**src/rtl/display_scan_controller.sv**
```systemverilog
// Scans NUM_DIGITS 7-segment digits through one shared 3-bit decoder, double-buffered codes.
// Latency: all outputs registered; a write reaches the display at most one frame plus BLANK later.
// Backpressure: none; wr_en is accepted every cycle, and a newer write overwrites uncommitted data.
module display_scan_controller #(
  parameter int NUM_DIGITS = 4,
  parameter int DWELL      = 1000,
  parameter int BLANK      = 2
) (
  input  logic                    clk,
  input  logic                    rst_n,
  input  logic                    enable,
  input  logic                    wr_en,
  input  logic [3*NUM_DIGITS-1:0] wr_data,
  input  logic [NUM_DIGITS-1:0]   digit_mask,
  output logic                    wr_busy,
  output logic                    dec_a,
  output logic                    dec_b,
  output logic                    dec_c,
  output logic [NUM_DIGITS-1:0]   an_n,
  output logic                    frame_done
);

  localparam int BUF_W   = 3 * NUM_DIGITS;
  localparam int IDX_W   = (NUM_DIGITS > 1) ? $clog2(NUM_DIGITS) : 1;
  localparam int CNT_MAX = (DWELL > BLANK) ? DWELL : BLANK;
  localparam int CNT_W   = (CNT_MAX > 1) ? $clog2(CNT_MAX) : 1;

  localparam logic [IDX_W-1:0] IDX_LAST   = IDX_W'(NUM_DIGITS - 1);
  localparam logic [CNT_W-1:0] DWELL_LAST = CNT_W'(DWELL - 1);
  localparam logic [CNT_W-1:0] BLANK_LAST = CNT_W'(BLANK - 1);

  typedef enum logic [1:0] {
    S_IDLE  = 2'd0,
    S_BLANK = 2'd1,
    S_SHOW  = 2'd2
  } state_t;

  state_t            state_q, state_d;
  logic [IDX_W-1:0]  idx_q, idx_d;
  logic [CNT_W-1:0]  cnt_q, cnt_d;
  logic              wrap;

  logic [BUF_W-1:0]  active_q, active_d;
  logic [BUF_W-1:0]  pend_q, pend_d;
  logic              pend_vld_q, pend_vld_d;

  logic [NUM_DIGITS-1:0] an_n_q, an_n_d;
  logic [2:0]            dec_q, dec_d;
  logic                  frame_done_q, frame_done_d;
  logic [2:0]            code_sel;
  logic [NUM_DIGITS-1:0] sel_oh;

  // State register: scan state, digit index and dwell/blank counter.
  always_ff @(posedge clk) begin
    if (!rst_n) begin
      state_q <= S_IDLE;
      idx_q   <= '0;
      cnt_q   <= '0;
    end else begin
      state_q <= state_d;
      idx_q   <= idx_d;
      cnt_q   <= cnt_d;
    end
  end

  // Next-state logic: blank gap, then dwell per digit; enable low aborts to IDLE.
  always_comb begin
    state_d = state_q;
    idx_d   = idx_q;
    cnt_d   = cnt_q;
    wrap    = 1'b0;
    if (!enable) begin
      state_d = S_IDLE;
      idx_d   = '0;
      cnt_d   = '0;
    end else begin
      unique case (state_q)
        S_IDLE: begin
          state_d = S_BLANK;
          idx_d   = '0;
          cnt_d   = '0;
        end
        S_BLANK: begin
          if (cnt_q == BLANK_LAST) begin
            state_d = S_SHOW;
            cnt_d   = '0;
          end else begin
            cnt_d = cnt_q + CNT_W'(1);
          end
        end
        S_SHOW: begin
          if (cnt_q == DWELL_LAST) begin
            state_d = S_BLANK;
            cnt_d   = '0;
            if (idx_q == IDX_LAST) begin
              idx_d = '0;
              wrap  = 1'b1;
            end else begin
              idx_d = idx_q + IDX_W'(1);
            end
          end else begin
            cnt_d = cnt_q + CNT_W'(1);
          end
        end
        default: begin
          state_d = S_IDLE;
          idx_d   = '0;
          cnt_d   = '0;
        end
      endcase
    end
  end

  // Output logic: buffer commit at frame wrap, pre-staged decoder code, anode select.
  always_comb begin
    active_d   = active_q;
    pend_d     = pend_q;
    pend_vld_d = pend_vld_q;
    if (wrap && pend_vld_q) begin
      active_d   = pend_q;
      pend_vld_d = 1'b0;
    end
    // A write on the commit edge queues behind the data being committed.
    if (wr_en) begin
      pend_d     = wr_data;
      pend_vld_d = 1'b1;
    end

    code_sel = 3'b000;
    for (int i = 0; i < NUM_DIGITS; i++) begin
      if (idx_d == IDX_W'(i)) begin
        code_sel = active_d[3*i +: 3];
      end
    end

    // Decoder input only moves when a new digit slot begins, so it is settled before the anode.
    dec_d = dec_q;
    if (state_d == S_BLANK && state_q != S_BLANK) begin
      dec_d = code_sel;
    end

    sel_oh = NUM_DIGITS'(1) << idx_d;
    an_n_d = '1;
    if (state_d == S_SHOW) begin
      an_n_d = ~(sel_oh & digit_mask);
    end

    frame_done_d = wrap;
  end

  // Buffer registers: displayed codes, pending codes and pending flag.
  always_ff @(posedge clk) begin
    if (!rst_n) begin
      active_q   <= '0;
      pend_q     <= '0;
      pend_vld_q <= 1'b0;
    end else begin
      active_q   <= active_d;
      pend_q     <= pend_d;
      pend_vld_q <= pend_vld_d;
    end
  end

  // Output registers: every external output comes straight from a flop.
  always_ff @(posedge clk) begin
    if (!rst_n) begin
      an_n_q       <= '1;
      dec_q        <= 3'b000;
      frame_done_q <= 1'b0;
    end else begin
      an_n_q       <= an_n_d;
      dec_q        <= dec_d;
      frame_done_q <= frame_done_d;
    end
  end

  assign an_n       = an_n_q;
  assign dec_a      = dec_q[2];
  assign dec_b      = dec_q[1];
  assign dec_c      = dec_q[0];
  assign frame_done = frame_done_q;
  assign wr_busy    = pend_vld_q;

endmodule

```
**config.mk**
```make
export PLATFORM = asap7
export DESIGN_NAME = display_scan_controller
export DESIGN_NICKNAME = d
export VERILOG_FILES = /design/src/rtl/display_scan_controller.sv
export SDC_FILE = /design/constraint.sdc
export NUM_CORES = 1
export LEC_CHECK = 0
export BUFFER_PORTS_ARGS = -buffer_cell BUFx4_ASAP7_75t_R
export CAP_MARGIN = 20
export CORE_AREA = 1.5 1.5 7.9 10.6
export CORNER = TC
export CTS_CLUSTER_DIAMETER = 10
export CTS_CLUSTER_SIZE = 24
export DETAILED_ROUTE_END_ITERATION = 10
export DIE_AREA = 0 0 9.4 12.1
export PLACE_DENSITY_LB_ADDON = 0.3
export RECOVER_POWER = 25
export SETUP_SLACK_MARGIN = 30.0
export SLEW_MARGIN = 25
export SYNTH_ARGS = -nofsm -noshare
export SYNTH_HDL_FRONTEND = slang
export SYNTH_SLANG_ARGS = --single-unit
```
**constraint.sdc**
```tcl
# times in ps, capacitances in fF
create_clock -name clk -period 442 [get_ports clk]
set_input_delay 22.1 -clock clk [delete_from_list [all_inputs] [get_ports clk]]
set_output_delay 22.1 -clock clk [all_outputs]
set_load 2 [all_outputs]
```
# [Word-level counts from Yosys, hierarchy flattened]
# Index checks and enable logic that the tools add are counted.
[classes] n_mux=22 n_eq_ne=11 n_shift=1 reduce_logical=7 addsub=2 bitwise_logic=2
[op_table] cell="10-bit 2-to-1 mux" count=2
[op_table] cell="10-bit case mux with 2 select lines" count=1
[op_table] cell="12-bit 2-to-1 mux" count=1
[op_table] cell="2-bit 2-to-1 mux" count=6
[op_table] cell="3-bit 2-to-1 mux" count=4
[op_table] cell="10-bit by 1-bit adder with 10-bit output, second input constant" count=1
[op_table] cell="10-bit by 1-bit equality test with 1-bit output, second input constant" count=1
[op_table] cell="10-bit equality test, second input constant" count=1
[op_table] cell="2-bit equality test, second input constant" count=5
[op_table] cell="2-bit by 1-bit equality test with 1-bit output, second input constant" count=3
[op_table] cell="1-bit 2-to-1 mux" count=6
[op_table] cell="2-bit case mux with 3 select lines" count=1
[op_table] cell="4-bit bitwise AND" count=1
[op_table] cell="2-bit zero test" count=2
[op_table] cell="4-bit inverter" count=1
[op_table] cell="2-bit case mux with 2 select lines" count=1
[op_table] cell="2-bit AND reduction" count=2
[op_table] cell="1-bit by 2-bit left shift with 4-bit output, first input constant" count=1
[op_table] cell="2-bit by 1-bit adder with 2-bit output, second input constant" count=1
[op_table] cell="1-bit logical AND" count=2
[op_table] cell="2-bit by 1-bit inequality test with 1-bit output, second input constant" count=1
[op_table] cell="2-bit nonzero test" count=1
[totals] register_bits=47 in_bits=20 elab_cells=54 output_inout_bits=9

# [Depth between registers and ports, before layout]
# Gate-level depths: netlist (run 1).
[logic_depth] word_depth=11 mapped_depth=9 depth_no_buf=7

# [Least setup slack after synthesis (run 1)]
# Ideal clock, no wire load.
[synth_timing] path_type="register to register" startpoint="register cnt_q[0]" endpoint="register dec_q[2]" stages_incl_launch_ff=9 path_buffers=1 arrival_ps=304.8 setup_time_ps=20.1 required_time_ps=421.9 period_less_slack_ps=324.9 setup_slack_ps=117.1 cell_sequence="DFFHQNx1 OR3x2 OR2x6 OR4x1 BUFx3 AND2x2 OR3x1 OAI22x1 OA211x2"
[synth_via] elab_chain_len=10 elab_cells_between_ends=24 cone_classes="6 x eq/ne; 15 x mux; 3 x reduce/logical"
[synth_lines] item="start: declaration" line_no="40" text="logic [CNT_W-1:0] cnt_q, cnt_d;"
[synth_lines] item="start signal: assignment" line_no="62" text="cnt_q <= cnt_d;"
[synth_lines] item="10-bit equality test" line_no="92" text="if (cnt_q == DWELL_LAST) begin"
[synth_lines] item="1-bit 2-to-1 mux" line_no="92"
[synth_lines] item="1-bit 2-to-1 mux" line_no="77" text="unique case (state_q)"
[synth_lines] item="1-bit 2-to-1 mux" line_no="72" text="if (!enable) begin"
[synth_lines] item="1-bit logical AND" line_no="119" text="if (wrap && pend_vld_q) begin"
[synth_lines] item="12-bit 2-to-1 mux" line_no="119"
[synth_lines] item="3-bit 2-to-1 mux (4 in a row)" line_no="131" text="if (idx_d == IDX_W'(i)) begin"
[synth_lines] item="end signal: assignment" line_no="168" text="dec_q <= 3'b000;"
[synth_lines] item="end signal: assignment" line_no="172" text="dec_q <= dec_d;"
[synth_lines] item="end: declaration" line_no="48" text="logic [2:0] dec_q, dec_d;"
# Several ways; a longest one is shown, not always the timed one.
# A chain may end at the register's enable or synchronous reset.

# [Final worst setup path (run 1)]
[layout_timing] startpoint="register cnt_q[0]" endpoint="register dec_q[1]"
# Same word-level chain as after synthesis.

==> results of run 1 <==
==> final cells by class <==
type                            count  area share
Multi-Input combinational cell    159       0.427
Sequential cell                    47       0.365
Timing Repair Buffer               44       0.107
Tap cell                           66      0.0513
Inverter                           25      0.0291
Clock buffer                        7      0.0183
Clock inverter                      1     0.00194
==> per-stage QoR <==
stage | instance area [µm²] | total power [µW] | hold WS (ps) | setup WS, ps | utilization
finish | 37.5 | 217 | 1.58 | 77.8 | 0.661
global route | 37.5 | 222 | 1.16 | 65.0 | 0.661
CTS | 37.5 | 217 | 0.575 | 80.8 | 0.660
detailed placement | 35.6 | 154 | 60.9 | 86.3 | 0.627
global placement | 35.6 | 154 | 60.8 | 93.0 | 0.627
floorplan | 31.5 | 147 | 39.1 | 117 | -
==> repair_timing <==
| item | in CTS | in global routing |
|---|---|---|
| setup buffers | 0 | 0 |
| endpoints found under the hold margin | 15 | 1 |
| hold buffers | 15 | 1 |
==> critical path, cell delays in order (launching register included) <==
cell and delay (ps):
DFFHQNx1 75, OR3x2 53, NOR2x1 35, AND4x1 77, NAND2x1 20, OA211x2 43
OR3x1 29, OA211x2 31
==> placed cells by master (no fill, tap or decap), types with 2 or more instances in the layout <==
cell | netlist | routed
OR3x1 | 11 | 11
NOR3x1 | 3 | 3
BUFx2 | 7 | 21
OR3x2 | 2 | 2
AOI21x1 | 5 | 5
AO21x1 | 11 | 11
OA21x2 | 3 | 3
OR2x2 | 3 | 3
NAND2x1 | 28 | 28
AND3x1 | 15 | 15
INVx1 | 25 | 25
AND5x1 | 5 | 5
DFFHQNx1 | 47 | 47
AND4x1 | 9 | 9
NOR2x1 | 8 | 8
BUFx4 | 0 | 28
XOR2x2 | 2 | 2
OR4x1 | 2 | 2
OA211x2 | 23 | 23
OAI22x1 | 3 | 3
AND2x2 | 18 | 18
OAI21x1 | 2 | 2
==> logic make-up after synthesis <==
| group | share of synthesized area |
|---|---|
| buffers and inverters | 0.0564 |
| flip-flops | 0.435 |
| AND/OR/NAND/NOR | 0.319 |
| XOR/XNOR | 0.0153 |
| AO/OA/AOI/OAI | 0.174 |
==> report_power, final <==
| part | total, µW | internal [µW] | switching (µW) |
|---|---|---|---|
| combinational | 20.4 | 12.4 | 7.95 |
| sequential | 130 | 128 | 2.57 |
| clock | 66.0 | 26.1 | 39.9 |
| total | 217 | 166 | 50.4 |
==> registers in the layout, summed over array words and instances (netlist names) <==
| name | cells |
|---|---|
| frame_done | 1 |
| active_q | 12 |
| dec_q | 3 |
| an_n | 4 |
| cnt_q | 10 |
| idx_q | 2 |
| wr_busy | 1 |
| pend_q | 12 |
| state_q | 2 |
==> worst paths after layout <==
check	start	to	slack, ps
worst max-delay path	cnt_q[0]$_SDFF_PN0_	dec_q[1]$_SDFFE_PN0P_	78
worst min-delay path	rst_n	frame_done$_SDFF_PN0_	2
worst max register to register	cnt_q[0]$_SDFF_PN0_	dec_q[1]$_SDFFE_PN0P_	78
worst min register to register	active_q[2]$_SDFF_PN0_	active_q[2]$_SDFF_PN0_	68
==> metal layers <==
layer,wire length (µm),share of wire,vias up
M2,216,0.41,1125
M5,16,0.030,0
M3,264,0.50,63
M7,0,0,-
M6,0,0,0
M1,-,-,920
M4,29,0.055,12
==> run summary, run 1 <==
Clk root buf = BUFx2
Dpl cells = 325
CTS tree = done
Row cnt = 33
Min Tclk post-route = 364 ps
Post-DRT Antenna Nets = 0
WP data arrival = 421 ps
Post-synth top cells = 47 x DFFHQNx1, 28 x NAND2x1, 25 x INVx1, 23 x OA211x2, 18 x AND2x2
Synth cell types = 28
CTS resizes = 0
DRC viols = 0
Peak supply drop = 1.87 mV
Crit path required time = 499 ps
Post-Syn Instances = 240
Crit share post-route = 0.824
DP HPWL = 407 µm
Largest net degree at the start of global routing = 27
M2 Usage GRT = 0.128
Final Hold Viols = 0
GR Overflow Total = 0
Multi-input gate area = 16.0 µm²
Fmax = 2.75 GHz
HP Class = primary input to flop
Ant diodes = 0
Async SR Flop Fraction = 0
Dominant cells by area after synthesis = DFFHQNx1 43%, OA211x2 8.5%, NAND2x1 7.8%, AND2x2 5.0%, AND3x1 4.2%
CP Capture Type = flop
R2R cell count = 7
Grt M3 use = 0.122
Pwr Density = 5770 nW/µm²
P&R area growth vs syn = 19.1%
Layout net count = 302
Worst Tran Pin Value = 199 ps
Layout cell share with drive strength beyond 1 = 0.375
Finished Layout Cells = 349
Yosys reg bits = 47
Sink Count = 47
Setup_tns = 0 ps
Die height = 12.1 µm
Cell Area, Synth = 31.5 µm²
WL/cell = 1.51 µm
Clock Latency Late Sink = 56 ps
Die area = 114 µm²
Sequential-to-total area share from yosys stat = 0.435
Leakage Power = 0.0342 µW
Status = finished clean
M4 Usage GRT = 0.0180
Number of max-cap violations = 0
First-pass GRT wire length = 912 µm
Setup violators final = 0
Fillers = 299
Clk buf depth = 2
Synth warnings = 1
Top-area cell type share of the netlist area = 0.435
# H-tree levels = 2
Busiest layer in global routing = M2
Pre-antenna DRT Iters = 3
Number of port buffers = 28
Clock skew = 5.05 ps
Crit-path max FO = 13
Die Width = 9.40 µm
Primary FF master, synth = DFFHQNx1
Pins Over Slew Limit = 0
Vias per cell = 6.07
Most frequent cell after synthesis = DFFHQNx1
DRT Wirelength = 526 µm
Syn_area_per_cell = 0.131 µm²
Core Footprint = 56.8 µm²
Gr usage total = 0.0591
Critical Setup Path Class = flop to flop
Clock transition at path regs = 41 ps
Yosys top cell by area = DFFHQNx1
DRT iter0 DRCs = 49
Register area = 13.7 µm²
CP Launch Type = flop
RSZ-0062 raised after global routing = false
Vias = 2,120
Ports = 29
Hold Path Cell Cnt = 2
Initial core utilization = 0.555
GP Congestion = 0.501
Slew HR = 0.379
TritonCTS buffer count = 5
Vias in the first global route = 2,085
Net count after synthesis = 260
Note: power is estimated with default switching activity, not from simulation.
==> run 2: changes to the inputs <==
ABC_AREA = 1   (was unset)
CORE_AREA = 1.5 1.5 8.6 11.6   (was 1.5 1.5 7.9 10.6)
DIE_AREA = 0 0 10.1 13.1   (was 0 0 9.4 12.1)
clock period = 300 ps   (was 442 ps; I/O delays follow)
==> run 2 against run 1 <==
  * Global-route usage grew 0.35 points
  * Register-to-register slack lost 68 ps
  * First-iteration DRC count shrank 39%
  * Via count grew 17%
  * Synthesized cell count grew 17%
  * Maximum frequency grew 25%
  * Cell count grew 28%
  * Combinational power grew 87%
  * Critical path depth grew 4
  * Design area grew 25%
  * Power grew 53%
  * Clock skew grew 1.6 ps
==> run summary, run 2 <==
Synth cell types = 27
Layout cell share with drive strength beyond 1 = 0.428
Vias per cell = 5.52
Setup_tns = 0 ps
Vias = 2,471
RSZ-0062 raised after global routing = true
Syn_area_per_cell = 0.127 µm²
Hold_ws = 4.04 ps
Gr usage total = 0.0626
Status = finished clean
DRT Wirelength = 644 µm
WL/cell = 1.44 µm
Clk buf depth = 2
Dominant cells by area after synthesis = DFFHQNx1 38%, NOR2x1 14%, AOI21x1 6.2%, NAND2x1 4.9%, INVx1 4.3%
Clock skew = 6.65 ps
Number of port buffers = 28
Post-layout util = 0.682
Initial core utilization = 0.521
Crit path required time = 347 ps
# H-tree levels = 2
First-pass GRT wire length = 1070 µm
Number of max-cap violations = 0
Net count after synthesis = 301
CP cell instances = INVx2 -> NOR2x2 -> NAND3x2 -> NOR2x2 -> AOI21x1 -> NOR2x1 -> NAND2x2 -> NAND2x2 -> NOR2x1 -> NOR2x1 -> AOI21x1
Row cnt = 36
Cell Area, Synth = 35.8 µm²
P&R area growth vs syn = 30.9%
HP Class = primary input to flop
Die area = 132 µm²
DRC viols = 0
CP peak stage delay = 65 ps
Ports = 29
Leakage Power = 0.0450 µW
GR Overflow Total = 0
TritonCTS buffer count = 5
Power Total = 332 µW
Critical Setup Path Class = flop to flop
WP data arrival = 337 ps
Clk root buf = BUFx2
DRT iter0 DRCs = 30
Die Width = 10.1 µm
Crit share post-route = 0.968
Async SR Flop Fraction = 0
Largest net degree at the start of global routing = 19
Core Footprint = 68.8 µm²
Regs by FF count = active_q x12, pend_q x12, cnt_q x10
Die height = 13.1 µm
Slew HR = 0.639
Synth warnings = 1
Pins Over Slew Limit = 0
GP Congestion = 0.556
Sequential-to-total area share from yosys stat = 0.383
Fmax = 3.44 GHz
Buf+Inv Stages, Crit Path = 1
Commonest non-fill, non-tap cell in the layout = NOR2x1
CP Launch Type = flop
Yosys reg bits = 47
Post-DRT Antenna Nets = 0
Post-Syn Instances = 281
CTS tree = done
Primary FF master, synth = DFFHQNx1
Sink Count = 47
DP HPWL = 470 µm
Pre-antenna DRT Iters = 2
Pwr Density = 7080 nW/µm²
Most frequent cell after synthesis = NOR2x1
Critical-path top delay cell = DFFHQNx1
Final Hold Viols = 0
Post-synth top cells = 59 x NOR2x1, 47 x DFFHQNx1, 35 x INVx1, 20 x NAND2x1, 19 x AOI21x1
Min Tclk post-route = 290 ps
Layout net count = 395
Crit-path max FO = 5
Cell mode on critical path = NOR2x1
Peak supply drop = 1.92 mV
Yosys top cell by area = DFFHQNx1
Vias in the first global route = 2,444
Most frequent cells in the layout = 57 x NOR2x1, 47 x DFFHQNx1, 37 x BUFx2
CP Capture Type = flop
Ant diodes = 0
Setup violators final = 0
Top-area cell type share of the netlist area = 0.383
Family with the most delay on the worst path = simple AND/OR/NAND/NOR gates
Clock transition at path regs = 47 ps
Worst Tran Pin Value = 116 ps
Clock Latency Late Sink = 60 ps
run 2: final cells by class:
| cell class | count | area (µm²) |
|---|---|---|
| timing repair buffer | 96 | 8.56 |
| fill | 356 | 21.9 |
| clock inverter | 2 | 0.233 |
| tap | 72 | 2.10 |
| multi-input combinational | 184 | 19.8 |
| clock buffer | 6 | 0.569 |
| inverter | 41 | 1.94 |
| sequential | 47 | 13.7 |
run 2: cells by family (layout without fill, tap and decap cells):
kind of cell           count (synthesis)  in the layout  synth area share
AO/OA/AOI/OAI                         55             55             0.171
XOR/XNOR                               3              3            0.0134
buffers and inverters                 50            145            0.0753
AND/OR/NAND/NOR                      126            126             0.358
flip-flops                            47             47             0.383
run 2: power breakdown:
group          switching [µW]  total (µW)  internal [µW]
Clock                    67.1         103           36.0
Sequential               3.00         191            188
Combinational            16.6        38.1           21.4
Total                    86.7         332            245
run 2: what timing repair did:
item / 4_1_cts / 5_1_grt
pin swaps: 14 / 26
setup endpoints to repair: 12 / 22
setup buffers: 15 / 7
endpoints found under the hold margin: 21 / 6
resized for setup: 2 / 7
hold buffers: 25 / 6
run 2: worst paths after layout:
check                         from                    end  slack [ps]  cells after the start
max            cnt_q[4]$_SDFF_PN0_  dec_q[2]$_SDFFE_PN0P_          10                     11
min                  digit_mask[3]     an_n[3]$_SDFF_PN1_           4                      4
max reg2reg    cnt_q[4]$_SDFF_PN0_  dec_q[2]$_SDFFE_PN0P_          10                     11
min reg2reg  dec_q[2]$_SDFFE_PN0P_  dec_q[2]$_SDFFE_PN0P_          64                      2
run 2: tightest hold or removal path, stage by stage:
cell	delay, ps
BUFx2	13
BUFx4	21
INVx1	7
OR3x1	27
run 2: per-stage QoR:
step                      cells  cell area (µm²)  setup WS, ps
after floorplan             281             35.9          14.0
after global placement      387             41.4          5.81
after detailed placement    387             41.4          5.43
after CTS                   435             45.6          13.2
after global routing        448             46.9         -6.59
final                       448             46.9          9.63
run 2: metal layers:
metal	wire length, µm	track usage
M7	0	0
M6	0	0
M5	24	0.0201
M4	38	0.0177
M3	349	0.140
M2	231	0.124
